--- src/rtl/interleaver_pkg.sv ---
// Shared constants and sync FSM state type for the interleaver input commutator.
package interleaver_pkg;

  localparam int NUM_BRANCH = 12;
  localparam int PKT_LEN    = 204;
  localparam logic [7:0] SYNC_BYTE = 8'h47;

  typedef enum logic [1:0] {
    SEARCH = 2'd0,
    VERIFY = 2'd1,
    LOCKED = 2'd2
  } sync_state_t;

  function automatic int max_int(input int a, input int b);
    return (a > b) ? a : b;
  endfunction

endpackage

--- src/rtl/interleaver_commutator_sync_detector.sv ---
// Packet sync acquisition FSM: counts correctly spaced sync hits to lock and
// consecutive missing syncs to drop lock; tells the top which bytes to forward.
module sync_detector
  import interleaver_pkg::*;
#(
  parameter int LOCK_CNT = 3,
  parameter int LOSS_CNT = 3
) (
  input  logic        clk,
  input  logic        rst,
  input  logic        i_accept,
  input  logic        i_match,
  input  logic        i_pos0,
  output sync_state_t o_state,
  output logic        o_locked,
  output logic        o_fwd_en
);

  localparam int CNT_W = $clog2(max_int(LOCK_CNT, LOSS_CNT) + 1);
  localparam logic [CNT_W-1:0] LOCK_C = CNT_W'(LOCK_CNT);
  localparam logic [CNT_W-1:0] LOSS_C = CNT_W'(LOSS_CNT);

  sync_state_t      r_state, w_state_nxt;
  logic [CNT_W-1:0] r_hit_cnt, w_hit_nxt;
  logic [CNT_W-1:0] r_miss_cnt, w_miss_nxt;
  logic [CNT_W-1:0] w_hit_inc, w_miss_inc;

  assign w_hit_inc  = r_hit_cnt + 1'b1;
  assign w_miss_inc = r_miss_cnt + 1'b1;

  always_ff @(posedge clk or posedge rst) begin
    if (rst) begin
      r_state    <= SEARCH;
      r_hit_cnt  <= '0;
      r_miss_cnt <= '0;
    end else begin
      r_state    <= w_state_nxt;
      r_hit_cnt  <= w_hit_nxt;
      r_miss_cnt <= w_miss_nxt;
    end
  end

  always_comb begin
    w_state_nxt = r_state;
    w_hit_nxt   = r_hit_cnt;
    w_miss_nxt  = r_miss_cnt;
    o_fwd_en    = 1'b0;
    if (i_accept) begin
      case (r_state)
        SEARCH: begin
          if (i_match) begin
            w_state_nxt = VERIFY;
            w_hit_nxt   = CNT_W'(1);
            w_miss_nxt  = '0;
          end
        end
        VERIFY: begin
          if (i_pos0) begin
            if (i_match) begin
              w_hit_nxt = w_hit_inc;
              // The locking sync byte itself is the first forwarded byte.
              if (w_hit_inc == LOCK_C) begin
                w_state_nxt = LOCKED;
                w_miss_nxt  = '0;
                o_fwd_en    = 1'b1;
              end
            end else begin
              w_state_nxt = SEARCH;
              w_hit_nxt   = '0;
            end
          end
        end
        LOCKED: begin
          o_fwd_en = 1'b1;
          if (i_pos0) begin
            if (i_match) begin
              w_miss_nxt = '0;
            end else if (w_miss_inc == LOSS_C) begin
              o_fwd_en    = 1'b0;
              w_state_nxt = SEARCH;
              w_hit_nxt   = '0;
              w_miss_nxt  = '0;
            end else begin
              w_miss_nxt = w_miss_inc;
            end
          end
        end
        default: w_state_nxt = SEARCH;
      endcase
    end
  end

  assign o_state  = r_state;
  assign o_locked = (r_state == LOCKED);

endmodule

--- src/rtl/interleaver_commutator.sv ---
// Convolutional interleaver input commutator: sync-gated byte stream to a 1..N branch demux.
// Build option: define INTERLEAVER_SYNC_INV_EN to also accept the inverted sync byte.
module interleaver_commutator #(
  parameter int                DATA_W     = 8,
  parameter int                NUM_BRANCH = interleaver_pkg::NUM_BRANCH,
  parameter int                PKT_LEN    = interleaver_pkg::PKT_LEN,
  parameter logic [DATA_W-1:0] SYNC_BYTE  = DATA_W'(interleaver_pkg::SYNC_BYTE),
  parameter int                LOCK_CNT   = 3,
  parameter int                LOSS_CNT   = 3
) (
  input  logic              clk,
  input  logic              rst,
  input  logic [DATA_W-1:0] in_data,
  input  logic              in_valid,
  output logic              in_ready,
  output logic [DATA_W-1:0] data_out,
  output logic [3:0]        sel,
  output logic              out_valid,
  input  logic              out_ready,
  output logic              locked,
  output logic              pkt_start
);

  import interleaver_pkg::*;

  localparam int              BC_W    = $clog2(PKT_LEN);
  localparam logic [BC_W-1:0] BC_LAST = BC_W'(PKT_LEN - 1);
  localparam logic [3:0]      NB      = 4'(NUM_BRANCH);

  logic [BC_W-1:0]   r_byte_cnt;
  logic [3:0]        r_branch;
  logic [DATA_W-1:0] r_data;
  logic [3:0]        r_sel;
  logic              r_out_valid;
  logic              r_pkt_start;

  logic              w_in_ready;
  logic              w_accept;
  logic              w_match;
  logic              w_pos0;
  logic              w_fwd;
  logic              w_locked;
  logic [3:0]        w_branch_nxt;
  sync_state_t       w_state;

  assign w_in_ready = !r_out_valid || out_ready;
  assign w_accept   = in_valid && w_in_ready;
  assign w_pos0     = (r_byte_cnt == '0);

  always_comb begin
    w_match = (in_data == SYNC_BYTE);
`ifdef INTERLEAVER_SYNC_INV_EN
    w_match = w_match || (in_data == ~SYNC_BYTE);
`endif
  end

  sync_detector #(
    .LOCK_CNT (LOCK_CNT),
    .LOSS_CNT (LOSS_CNT)
  ) u_sync_detector (
    .clk      (clk),
    .rst      (rst),
    .i_accept (w_accept),
    .i_match  (w_match),
    .i_pos0   (w_pos0),
    .o_state  (w_state),
    .o_locked (w_locked),
    .o_fwd_en (w_fwd)
  );

  // Branch of the last forwarded byte is kept apart from sel, which idles at 0.
  assign w_branch_nxt = (w_pos0 || r_branch == NB) ? 4'd1 : r_branch + 4'd1;

  always_ff @(posedge clk or posedge rst) begin
    if (rst) begin
      r_byte_cnt <= '0;
      r_branch   <= '0;
    end else if (w_accept) begin
      if (w_state == SEARCH)
        r_byte_cnt <= w_match ? BC_W'(1) : '0;
      else
        r_byte_cnt <= (r_byte_cnt == BC_LAST) ? '0 : r_byte_cnt + 1'b1;
      if (w_fwd)
        r_branch <= w_branch_nxt;
    end
  end

  always_ff @(posedge clk or posedge rst) begin
    if (rst) begin
      r_out_valid <= 1'b0;
      r_data      <= '0;
      r_sel       <= '0;
      r_pkt_start <= 1'b0;
    end else if (w_fwd) begin
      r_out_valid <= 1'b1;
      r_data      <= in_data;
      r_sel       <= w_branch_nxt;
      r_pkt_start <= w_pos0;
    end else if (w_in_ready) begin
      r_out_valid <= 1'b0;
      r_sel       <= '0;
      r_pkt_start <= 1'b0;
    end
  end

  assign in_ready  = w_in_ready;
  assign data_out  = r_data;
  assign sel       = r_sel;
  assign out_valid = r_out_valid;
  assign pkt_start = r_pkt_start;
  assign locked    = w_locked;

endmodule

--- config.mk ---
export PLATFORM = ihp-sg13g2
export DESIGN_NAME = interleaver_commutator
export DESIGN_NICKNAME = d
export VERILOG_FILES = /design/src/rtl/interleaver_pkg.sv /design/src/rtl/interleaver_commutator_sync_detector.sv /design/src/rtl/interleaver_commutator.sv
export SDC_FILE = /design/constraint.sdc
export NUM_CORES = 1
export LEC_CHECK = 0
export ABC_AREA = 1
export BUFFER_PORTS_ARGS = -buffer_cell sg13g2_buf_2
export CAP_MARGIN = 10
export CORE_MARGIN = 25
export CORE_UTILIZATION = 30
export CTS_BUF_LIST = sg13g2_buf_8
export CTS_CLUSTER_DIAMETER = 150
export CTS_CLUSTER_SIZE = 6
export DETAILED_ROUTE_END_ITERATION = 16
export MAX_ROUTING_LAYER = Metal4
export PLACE_DENSITY = 0.59
export SYNTH_ARGS = -nofsm -noshare
export SYNTH_HDL_FRONTEND = slang
export SYNTH_SLANG_ARGS = --single-unit
export TNS_END_PERCENT = 30
--- constraint.sdc ---
create_clock -name clk -period 1.1 [get_ports clk]
set_clock_uncertainty 0.05 [all_clocks]
set_input_delay 0.22 -clock clk [delete_from_list [all_inputs] [get_ports clk]]
set_output_delay 0.22 -clock clk [all_outputs]
set_load 0.01 [all_outputs]
==> flow_summary.toml, run 1 <==
[layout]
layout.cells.non_filler = 300
antenna_cells = 0
syn_to_final_growth_pct = 25.80
final_area_mm2 = 0.004061
fill_cells = 708
drive_gt1_frac = 0.3300
fin_nets = 314

[hold_path]
whs_endpoint = "data_out[1]$_DFFE_PP0P_"
holdCritPathClass = "flop to flop"
hold_depth = 2
hp-start = "data_out[1]$_DFFE_PP0P_"

[job]
max_cap_violations = 0

[synthesis]
yosysSeqAreaShare = 0.4857
yosys-top-cells-count = "nand2_1, dfrbpq_1, nand2_2"
synth_cells = 223
postSynthAreaPerCell_um2 = 14.47
yosys.area.top_type_share = 0.4857
ys_ff_latch = 32
yosys_warnings = 1
syn-num-nets = 235
synth_area_mm2 = 0.003228
synth.distinct_cells = 23
synth-main-ff-cell = "dfrbpq_1"
yosysMostFrequentCell = "nand2_1"
yosys.area.top_type = "dfrbpq_1"
ys_top_cells_by_area = "dfrbpq_1, nand2_1, nand2_2"

[placement]
gp_congestion = 0.6196
dpl_cell_area_mm2 = 0.003752
hpwl_um = 4660
dp.cells = 287
port_buffers = 27

[route]
drt_pre_antenna_iters = 4
drc_errors = 0
via_count = 1568
antenna_left = 0
vias_per_cell = 5.227
wl_per_cell_um = 19.36
dr.first_iter.drc_count = 87
wirelength_um = 5809

[timing]
rsz0062_at_grt = "true"
period_needed_ns = 1.091
period_share = 0.9922
drv_slew = 0
setup_violations = 0
tns_ns = 0
finalHoldViolCount = 0
max_clock_freq_mhz = 916.2
relSlewSlack = 0.9238
worstMarginPinSlew_ns = 0.1911
drv_fanout = 0

[global_route]
antenna_found_initial = 0
track_usage = 0.05015
grt_pass1_vias = 1667
grt_max_degree = 9
grt_remaining_overflow = 0
grt_pass1_wl_um = 9511

[setup_path]
r2r_slack_ns = 0.009
end_kind = "flop"
cp_top_family = "simple AND/OR/NAND/NOR gates"
cp.required_ns = 1.09
worst_path_max_delay_cell = "dfrbpq_2"
crit_type = "flop to flop"
slowest_delay_ns = 0.18
crit_buf_inv = 1
worst_r2r_path_depth = 8
reg2reg_to = "sel[0]$_DFFE_PP0P_"
cp_data_arrival_time_ns = 1.09
start_kind = "flop"
cp_cell_sequence = "nor2_2, nand2_2, nor2_2, nand3_1, nand2_2, buf_8, nand3_1, nand2_1"
crit_fanout = 6
reg2reg_from = "r_byte_cnt[5]$_DFFE_PP0P_"

[floorplan]
taps = 0
core_mm2 = 0.01053
ios = 28
dieHeight_um = 153.7
rows = 27
start_util = 0.3065
dieWidth_um = 153.7
die_area_mm2 = 0.02363

[clocking]
cts_tree = "done"
cts_sinks = 32
numCtsBuffers = 9
clkLatencyLatePin_ns = 0.17
ctsHtreeMaxLevel = 3
clk_path_buf_depth = 2
clockRootBuffer = "buf_8"
cts_hold_buf = 0
path_clk_slew_ns = 0.02

[outcome]
status = "complete, no violations"

[power]
vdd_drop_max_uv = 11450
p_leak_nw = 419.8
power_density_mw_per_mm2 = 1145
==> where the power goes <==
| part | switching [mW] | internal (mW) |
|---|---|---|
| combinational | 0.790 | 0.670 |
| sequential | 0.165 | 2.11 |
| clock | 0.314 | 0.598 |
==> worst max path at each step <==
stage / from / end / slack [ns] / cells after the start
2_1_floorplan: in_data[4] / data_out[0]$_DFFE_PP0P_ / 0.04 / 11
3_3_place_gp: in_data[2] / data_out[5]$_DFFE_PP0P_ / -0.09 / 10
3_5_place_dp: in_data[5] / sel[0]$_DFFE_PP0P_ / -0.10 / 11
4_1_cts: r_byte_cnt[1]$_DFFE_PP0P_ / sel[0]$_DFFE_PP0P_ / 0.001 / 8
5_1_grt: r_byte_cnt[5]$_DFFE_PP0P_ / sel[0]$_DFFE_PP0P_ / -0.07 / 8
6_report: r_byte_cnt[5]$_DFFE_PP0P_ / sel[0]$_DFFE_PP0P_ / 0.009 / 8
==> worst min-delay path, cell delays in order, from the launching register on <==
cell and delay [ns]:
dfrbpq_1 0.18, nand2_2 0.04, nand2_2 0.03
==> kinds of logic (layout without fill, tap and decap cells) <==
logic type                Yosys count  after routing  share of synthesized area
buffers and inverters              29            106                    0.06689
and+or+nand+nor                   152            152                     0.4148
xor gates and xnor gates            2              2                   0.008994
DFF                                32             32                     0.4857
AOI/OAI and AO/OA                   8              8                    0.02361
==> state kept, by name, indices dropped and copies added, names as in the netlist <==
signal,flops
data_out,8
r_byte_cnt,8
r_branch,4
sel,4
u_sync_detector.o_state,2
u_sync_detector.r_hit_cnt,2
u_sync_detector.r_miss_cnt,2
out_valid,1
pkt_start,1
==> per-layer routing <==
metal | wire length (um) | track usage | up-vias
Metal1 | - | - | 884
Metal2 | 3248 | 0.09128 | 682
Metal3 | 2539 | 0.05708 | 2
Metal4 | 21 | 0 | 0
Metal5 | 0 | - | -
==> metrics by stage <==
step / hold WS, ns / util / power (mW) / setup WS [ns]
floorplan: 0.2265 / - / 3.146 / 0.04124
global placement: 0.2251 / 0.3562 / 3.629 / -0.08978
detailed placement: 0.2284 / 0.3562 / 3.652 / -0.1012
CTS: 0.2369 / 0.3771 / 4.602 / 0.001240
global route: 0.2494 / 0.3855 / 4.948 / -0.07454
finish: 0.2330 / 0.3855 / 4.649 / 0.008579
==> timing repair <==
item,in CTS,in global routing
cloned,0,0
setup buffers,1,3
setup endpoints to repair,3,24
resized for setup,0,16
pin swaps,2,16
==> placed cells by master (no fill, tap or decap) <==
cell type  instances
nand2b_1           4
a21o_1             1
xnor2_1            2
nor2b_1            2
nand2_2           30
nand3b_1           1
dfrbpq_1          27
buf_4              2
and2_1             1
inv_2              2
nand2_1           48
a21oi_1            4
buf_8             12
o21ai_1            3
nand3_1           22
nor3_1            10
nor4_1             1
nor2_2             7
inv_1             21
nor3_2             4
nor2_1            19
dfrbpq_2           5
nand4_1            3
buf_1             32
inv_4              3
buf_2             34
==> layout make-up <==
| cell class | instances | area, um2 | area share |
|---|---|---|---|
| sequential | 32 | 1577 | 0.3883 |
| multi-input combinational | 162 | 1470 | 0.3619 |
| timing repair buffer | 71 | 640.5 | 0.1577 |
| clock buffer | 9 | 212.3 | 0.05228 |
| inverter | 26 | 161.5 | 0.03977 |
(Power assumes the default switching activity.)
==> run 2, diff against run 1 <==
- ABC_AREA: 1 -> unset
- CAP_MARGIN: 10 -> 20
- PLACE_DENSITY: 0.59 -> 0.55
==> run 2 against run 1 <==
The flow now finishes with violations (negative setup slack); sequential power increased by 2%; clock power is 6.6% higher; sequential share of layout area up 1.8 points; via count is 5.2% lower; utilization up 1.3 points; design area down 4.7%; non-clock buffer count grew 15; wire length up 1.2%; global-route usage is 0.39 points higher; first-iteration DRC count shrank 3.4%; sequential cell count unchanged; synthesized area decreased by 7.5%; critical endpoint is now data_out[3]$_DFFE_PP0P_.
==> flow_summary.toml, run 2 <==
[route]
wirelength_um = 5878
antenna_left = 0
via_count = 1487
drt_pre_antenna_iters = 4
dr.first_iter.drc_count = 84
vias_per_cell = 5.633
wl_per_cell_um = 22.27
drc_errors = 0

[setup_path]
cp_data_arrival_time_ns = 1.24
cp.required_ns = 1.10
slowest_delay_ns = 0.18
worst_path_max_delay_cell = "dfrbpq_2"
crit_type = "flop to flop"
start_kind = "flop"
cp_cell_sequence = "or3_1, nor3_2, nand4_1, a22oi_1, buf_4, mux2_1"
worst_r2r_path_depth = 6
end_kind = "flop"
crit_fanout = 8

[timing]
relSlewSlack = 0.9134
setup_violations = 21
finalHoldViolCount = 0
fin_ws_ns = -0.1402
period_needed_ns = 1.240
drv_fanout = 0
tns_ns = -2.360
drv_slew = 0
worstMarginPinSlew_ns = 0.2170
period_share = 1.127
max_clock_freq_mhz = 806.3
rsz0062_at_grt = "true"

[power]
vdd_drop_max_uv = 6482
power_density_mw_per_mm2 = 1236
p_total_mw = 4.781
p_leak_nw = 381.6

[layout]
antenna_cells = 0
final_cell_mix = "buf_1, buf_2, dfrbpq_1, inv_1, o21ai_1"
fin_util = 0.3981
syn_to_final_growth_pct = 29.60
multiInputGateArea_mm2 = 0.001294
final_common_cell = "buf_1"
fill_cells = 631
fin_nets = 272
drive_gt1_frac = 0.2235
seq_area_mm2 = 0.001571

[synthesis]
ys_top_cells_by_area = "dfrbpq_1, mux2_1, o21ai_1"
yosys.area.top_type_share = 0.5253
synth_area_mm2 = 0.002985
yosysMostFrequentCell = "dfrbpq_1"
synth-main-ff-cell = "dfrbpq_1"
yosysSeqAreaShare = 0.5253
yosys-top-cells-count = "dfrbpq_1, nor2_1, o21ai_1"
synth_cells = 172
yosys_warnings = 1
yosys.area.top_type = "dfrbpq_1"
syn-num-nets = 184
ys_ff_latch = 32
synth.distinct_cells = 31
postSynthAreaPerCell_um2 = 17.35

[job]
max_cap_violations = 0

[placement]
gp_congestion = 0.6211
hpwl_um = 4532
port_buffers = 27

[hold_path]
hold_depth = 2
holdCritPathClass = "primary input to flop"

[clocking]
clockRootBuffer = "buf_8"
cts_sinks = 32
clkLatencyLatePin_ns = 0.17
path_clk_slew_ns = 0.03
cts_hold_buf = 0
cts_tree = "done"
clk_path_buf_depth = 2
ctsHtreeMaxLevel = 3
numCtsBuffers = 9

[global_route]
grt_remaining_overflow = 0
grt_pass1_wl_um = 9396
antenna_found_initial = 0
grt_pass1_vias = 1524
grt_max_degree = 9
track_usage = 0.05409

[floorplan]
rows = 26
start_util = 0.3071
core_mm2 = 0.009718
die_area_mm2 = 0.02242
dieHeight_um = 149.7
ios = 28
dieWidth_um = 149.7
taps = 0

[outcome]
violations = "negative setup slack"
status = "complete, but fails checks"
-- run 2: layout make-up --
cell class	instances	share of cell area
Sequential cell	32	0.4062
Multi-Input combinational cell	121	0.3344
Timing Repair Buffer	86	0.1820
Clock buffer	9	0.05488
Inverter	10	0.01407
Clock inverter	6	0.008443
-- run 2: worst paths after layout --
kind                                      startpoint                 endpoint  slack [ns]
setup / recovery           r_byte_cnt[1]$_DFFE_PP0P_  data_out[3]$_DFFE_PP0P_       -0.14
hold / removal                            in_data[5]  data_out[5]$_DFFE_PP0P_        0.20
min in group asynchronous                        rst  data_out[1]$_DFFE_PP0P_        0.33
max in group asynchronous                        rst    pkt_start$_DFFE_PP0P_        0.39
setup reg to reg           r_byte_cnt[1]$_DFFE_PP0P_  data_out[3]$_DFFE_PP0P_       -0.14
hold reg to reg                   sel[0]$_DFFE_PP0P_       sel[0]$_DFFE_PP0P_        0.23
-- run 2: worst max-delay path, delay by kind of cell (launching register included) --
family,cells,cell delay (ns)
AOI/OAI and AO/OA,1,0.14
buffers and inverters,1,0.16
DFF,1,0.18
muxes,1,0.17
and+or+nand+nor,3,0.43
-- run 2: layer usage --
metal	global-route usage	up-vias	wire length (um)
Metal1	-	811	-
Metal2	0.1011	658	3184
Metal3	0.05949	18	2601
Metal4	0	0	92
Metal5	-	-	0
-- run 2: where the power goes --
| group | switching (mW) | internal (mW) | total, mW |
|---|---|---|---|
| Combinational | 0.737 | 0.747 | 1.48 |
| Clock | 0.356 | 0.616 | 0.972 |
| Sequential | 0.149 | 2.18 | 2.32 |
-- run 2: through the flow --
stage,setup slack (ns),instance area [um2],instances,hold WS [ns]
2_1_floorplan,-0.1577,2990,172,0.2243
3_3_place_gp,-0.1650,3553,245,0.2245
3_5_place_dp,-0.2159,3553,245,0.2260
4_1_cts,-0.1619,3843,263,0.1885
5_1_grt,-0.2602,3868,264,0.1837
6_report,-0.1402,3868,264,0.1990
-- run 2: logic make-up (layout without fill, tap and decap cells) --
logic type,Yosys count,count (layout),synth area share
AOI/OAI and AO/OA,37,37,0.1276
muxes,9,9,0.05471
and+or+nand+nor,71,71,0.2219
DFF,32,32,0.5253
buffers and inverters,19,111,0.05107
xor gates and xnor gates,4,4,0.01945
-- run 2: what timing repair did --
item	4_1_cts	5_1_grt
resized for setup	6	6
setup buffers	3	1
setup endpoints to repair	25	30
pin swaps	5	7
gates cloned	0	0
==> run 3, diff against run 2 <==
- CORE_MARGIN: 25 -> unset
==> run 3 against run 2 <==
The flow still finishes with violations (negative setup slack); largest power group unchanged; combinational power increased by 3%; total power increased by 0.97%; worst setup slack got worse by 0.035 ns; non-clock buffer count increased by 7; critical path type unchanged; sequential power about the same; register-to-register slack got worse by 0.03 ns; count of clock-buffer cells in the layout unchanged; clock power increased by 0.6%; die area decreased by 19%; first-iteration DRC count decreased by 43%; utilization increased by 0.77 points.
==> flow_summary.toml, run 3 (same netlist as run 2, synthesis figures left out) <==
[timing]
period_share = 1.159
period_needed_ns = 1.275
max_clock_freq_mhz = 784.3
finalHoldViolCount = 0
relSlewSlack = 0.9133
worstMarginPinSlew_ns = 0.2174
setup_violations = 23
drv_fanout = 0
rsz0062_at_grt = "true"
drv_slew = 0
fin_ws_ns = -0.1750
tns_ns = -2.999

[clocking]
path_clk_slew_ns = 0.03
cts_tree = "done"
clkLatencyLatePin_ns = 0.17
clk_path_buf_depth = 2
ctsHtreeMaxLevel = 3
numCtsBuffers = 9
cts_sinks = 32
clockRootBuffer = "buf_8"

[hold_path]
hold_depth = 2
hp-start = "in_data[2]"
whs_endpoint = "data_out[2]$_DFFE_PP0P_"
holdCritPathClass = "primary input to flop"

[setup_path]
end_kind = "flop"
worst_r2r_path_depth = 6
start_kind = "flop"
reg2reg_to = "data_out[4]$_DFFE_PP0P_"
reg2reg_from = "r_byte_cnt[4]$_DFFE_PP0P_"
crit_fanout = 8
r2r_slack_ns = -0.17
crit_type = "flop to flop"
critPathLaunch = "r_byte_cnt[4]$_DFFE_PP0P_"
cp.required_ns = 1.10
cp_data_arrival_time_ns = 1.28

[power]
p_leak_nw = 382.4
vdd_drop_max_uv = 13670
power_density_mw_per_mm2 = 1218

[layout]
fin_nets = 279
final_area_mm2 = 0.003963
syn_to_final_growth_pct = 32.77
antenna_cells = 0
multiInputGateArea_mm2 = 0.001295
fill_cells = 627
drive_gt1_frac = 0.2279
final_cell_mix = "buf_1, buf_2, dfrbpq_1, inv_1, o21ai_1"
seq_area_mm2 = 0.001573
final_common_cell = "buf_1"

[global_route]
use_metal2 = 0.1188
grt_pass1_vias = 1597
grt.metal3_usage = 0.07488
top_usage_layer = "Metal2"
grt_max_degree = 9
metal4_usage = 0.0007819
antenna_found_initial = 0
grt_remaining_overflow = 0
grt_pass1_wl_um = 9352
track_usage = 0.06578

[job]
max_cap_violations = 0

[route]
drc_errors = 0
vias_per_cell = 5.566
dr.first_iter.drc_count = 48
wl_per_cell_um = 21.24
antenna_left = 0
drt_pre_antenna_iters = 4
wirelength_um = 5778
via_count = 1514

[floorplan]
die_area_mm2 = 0.01816
start_util = 0.3056
taps = 0
rows = 26
ios = 28
dieWidth_um = 134.7
dieHeight_um = 134.7
core_mm2 = 0.009765

[placement]
gp_congestion = 0.6231
port_buffers = 27
hpwl_um = 4310
dpl_cell_area_mm2 = 0.003622

[outcome]
violations = "negative setup slack"
status = "complete, but fails checks"
run 3: layout make-up:
class,count,share of cell area
clock buffers,9,0.05357
clock inverters,7,0.009615
inverters,10,0.01374
multi-input cells,121,0.3269
flip-flops and latches,32,0.3970
repair buffers,93,0.1992
run 3: worst max path at each step:
stage	to	slack [ns]	depth (start not counted)
global route	data_out[3]$_DFFE_PP0P_	-0.26	6
floorplan	data_out[0]$_DFFE_PP0P_	-0.16	7
global placement	r_branch[1]$_DFFE_PP0P_	-0.22	7
CTS	r_branch[3]$_DFFE_PP0P_	-0.16	7
finish	data_out[4]$_DFFE_PP0P_	-0.17	6
detailed placement	data_out[4]$_DFFE_PP0P_	-0.28	7
run 3: where the power goes:
| part | internal [mW] | switching [mW] | total, mW |
|---|---|---|---|
| combinational | 0.776 | 0.752 | 1.53 |
| sequential | 2.18 | 0.146 | 2.32 |
| clock | 0.618 | 0.359 | 0.978 |
run 3: critical path, stage by stage (launching register included):
cell and delay, ns:
dfrbpq_1 0.17, or3_1 0.19, nor3_2 0.12, nand4_1 0.15
a22oi_1 0.18, buf_8 0.13, mux2_1 0.16
run 3: per-stage QoR:
step                total power [mW]  hold WS (ns)  std cells  worst slack [ns]  utilization
finish                         4.827        0.1978        272           -0.1750       0.4058
CTS                            4.848        0.1892        271           -0.1606       0.4039
floorplan                      3.227        0.2243        172           -0.1577            -
global placement               3.760        0.2230        251           -0.2193       0.3709
global route                   5.143        0.1812        272           -0.2574       0.4058
detailed placement             3.769        0.2269        251           -0.2788       0.3709
run 3: routing by layer:
| metal | routed length, um | share of wire |
|---|---|---|
| Metal5 | 0 | 0 |
| Metal4 | 88 | 0.015 |
| Metal3 | 2600 | 0.45 |
| Metal2 | 3089 | 0.53 |
run 3: repair_timing:
| item | CTS | global route |
|---|---|---|
| endpoints found under the setup margin | 25 | 33 |
| gates resized for setup | 9 | 4 |
| setup buffers | 4 | 1 |
| hold buffers | 0 | 0 |
| pin swaps | 7 | 2 |
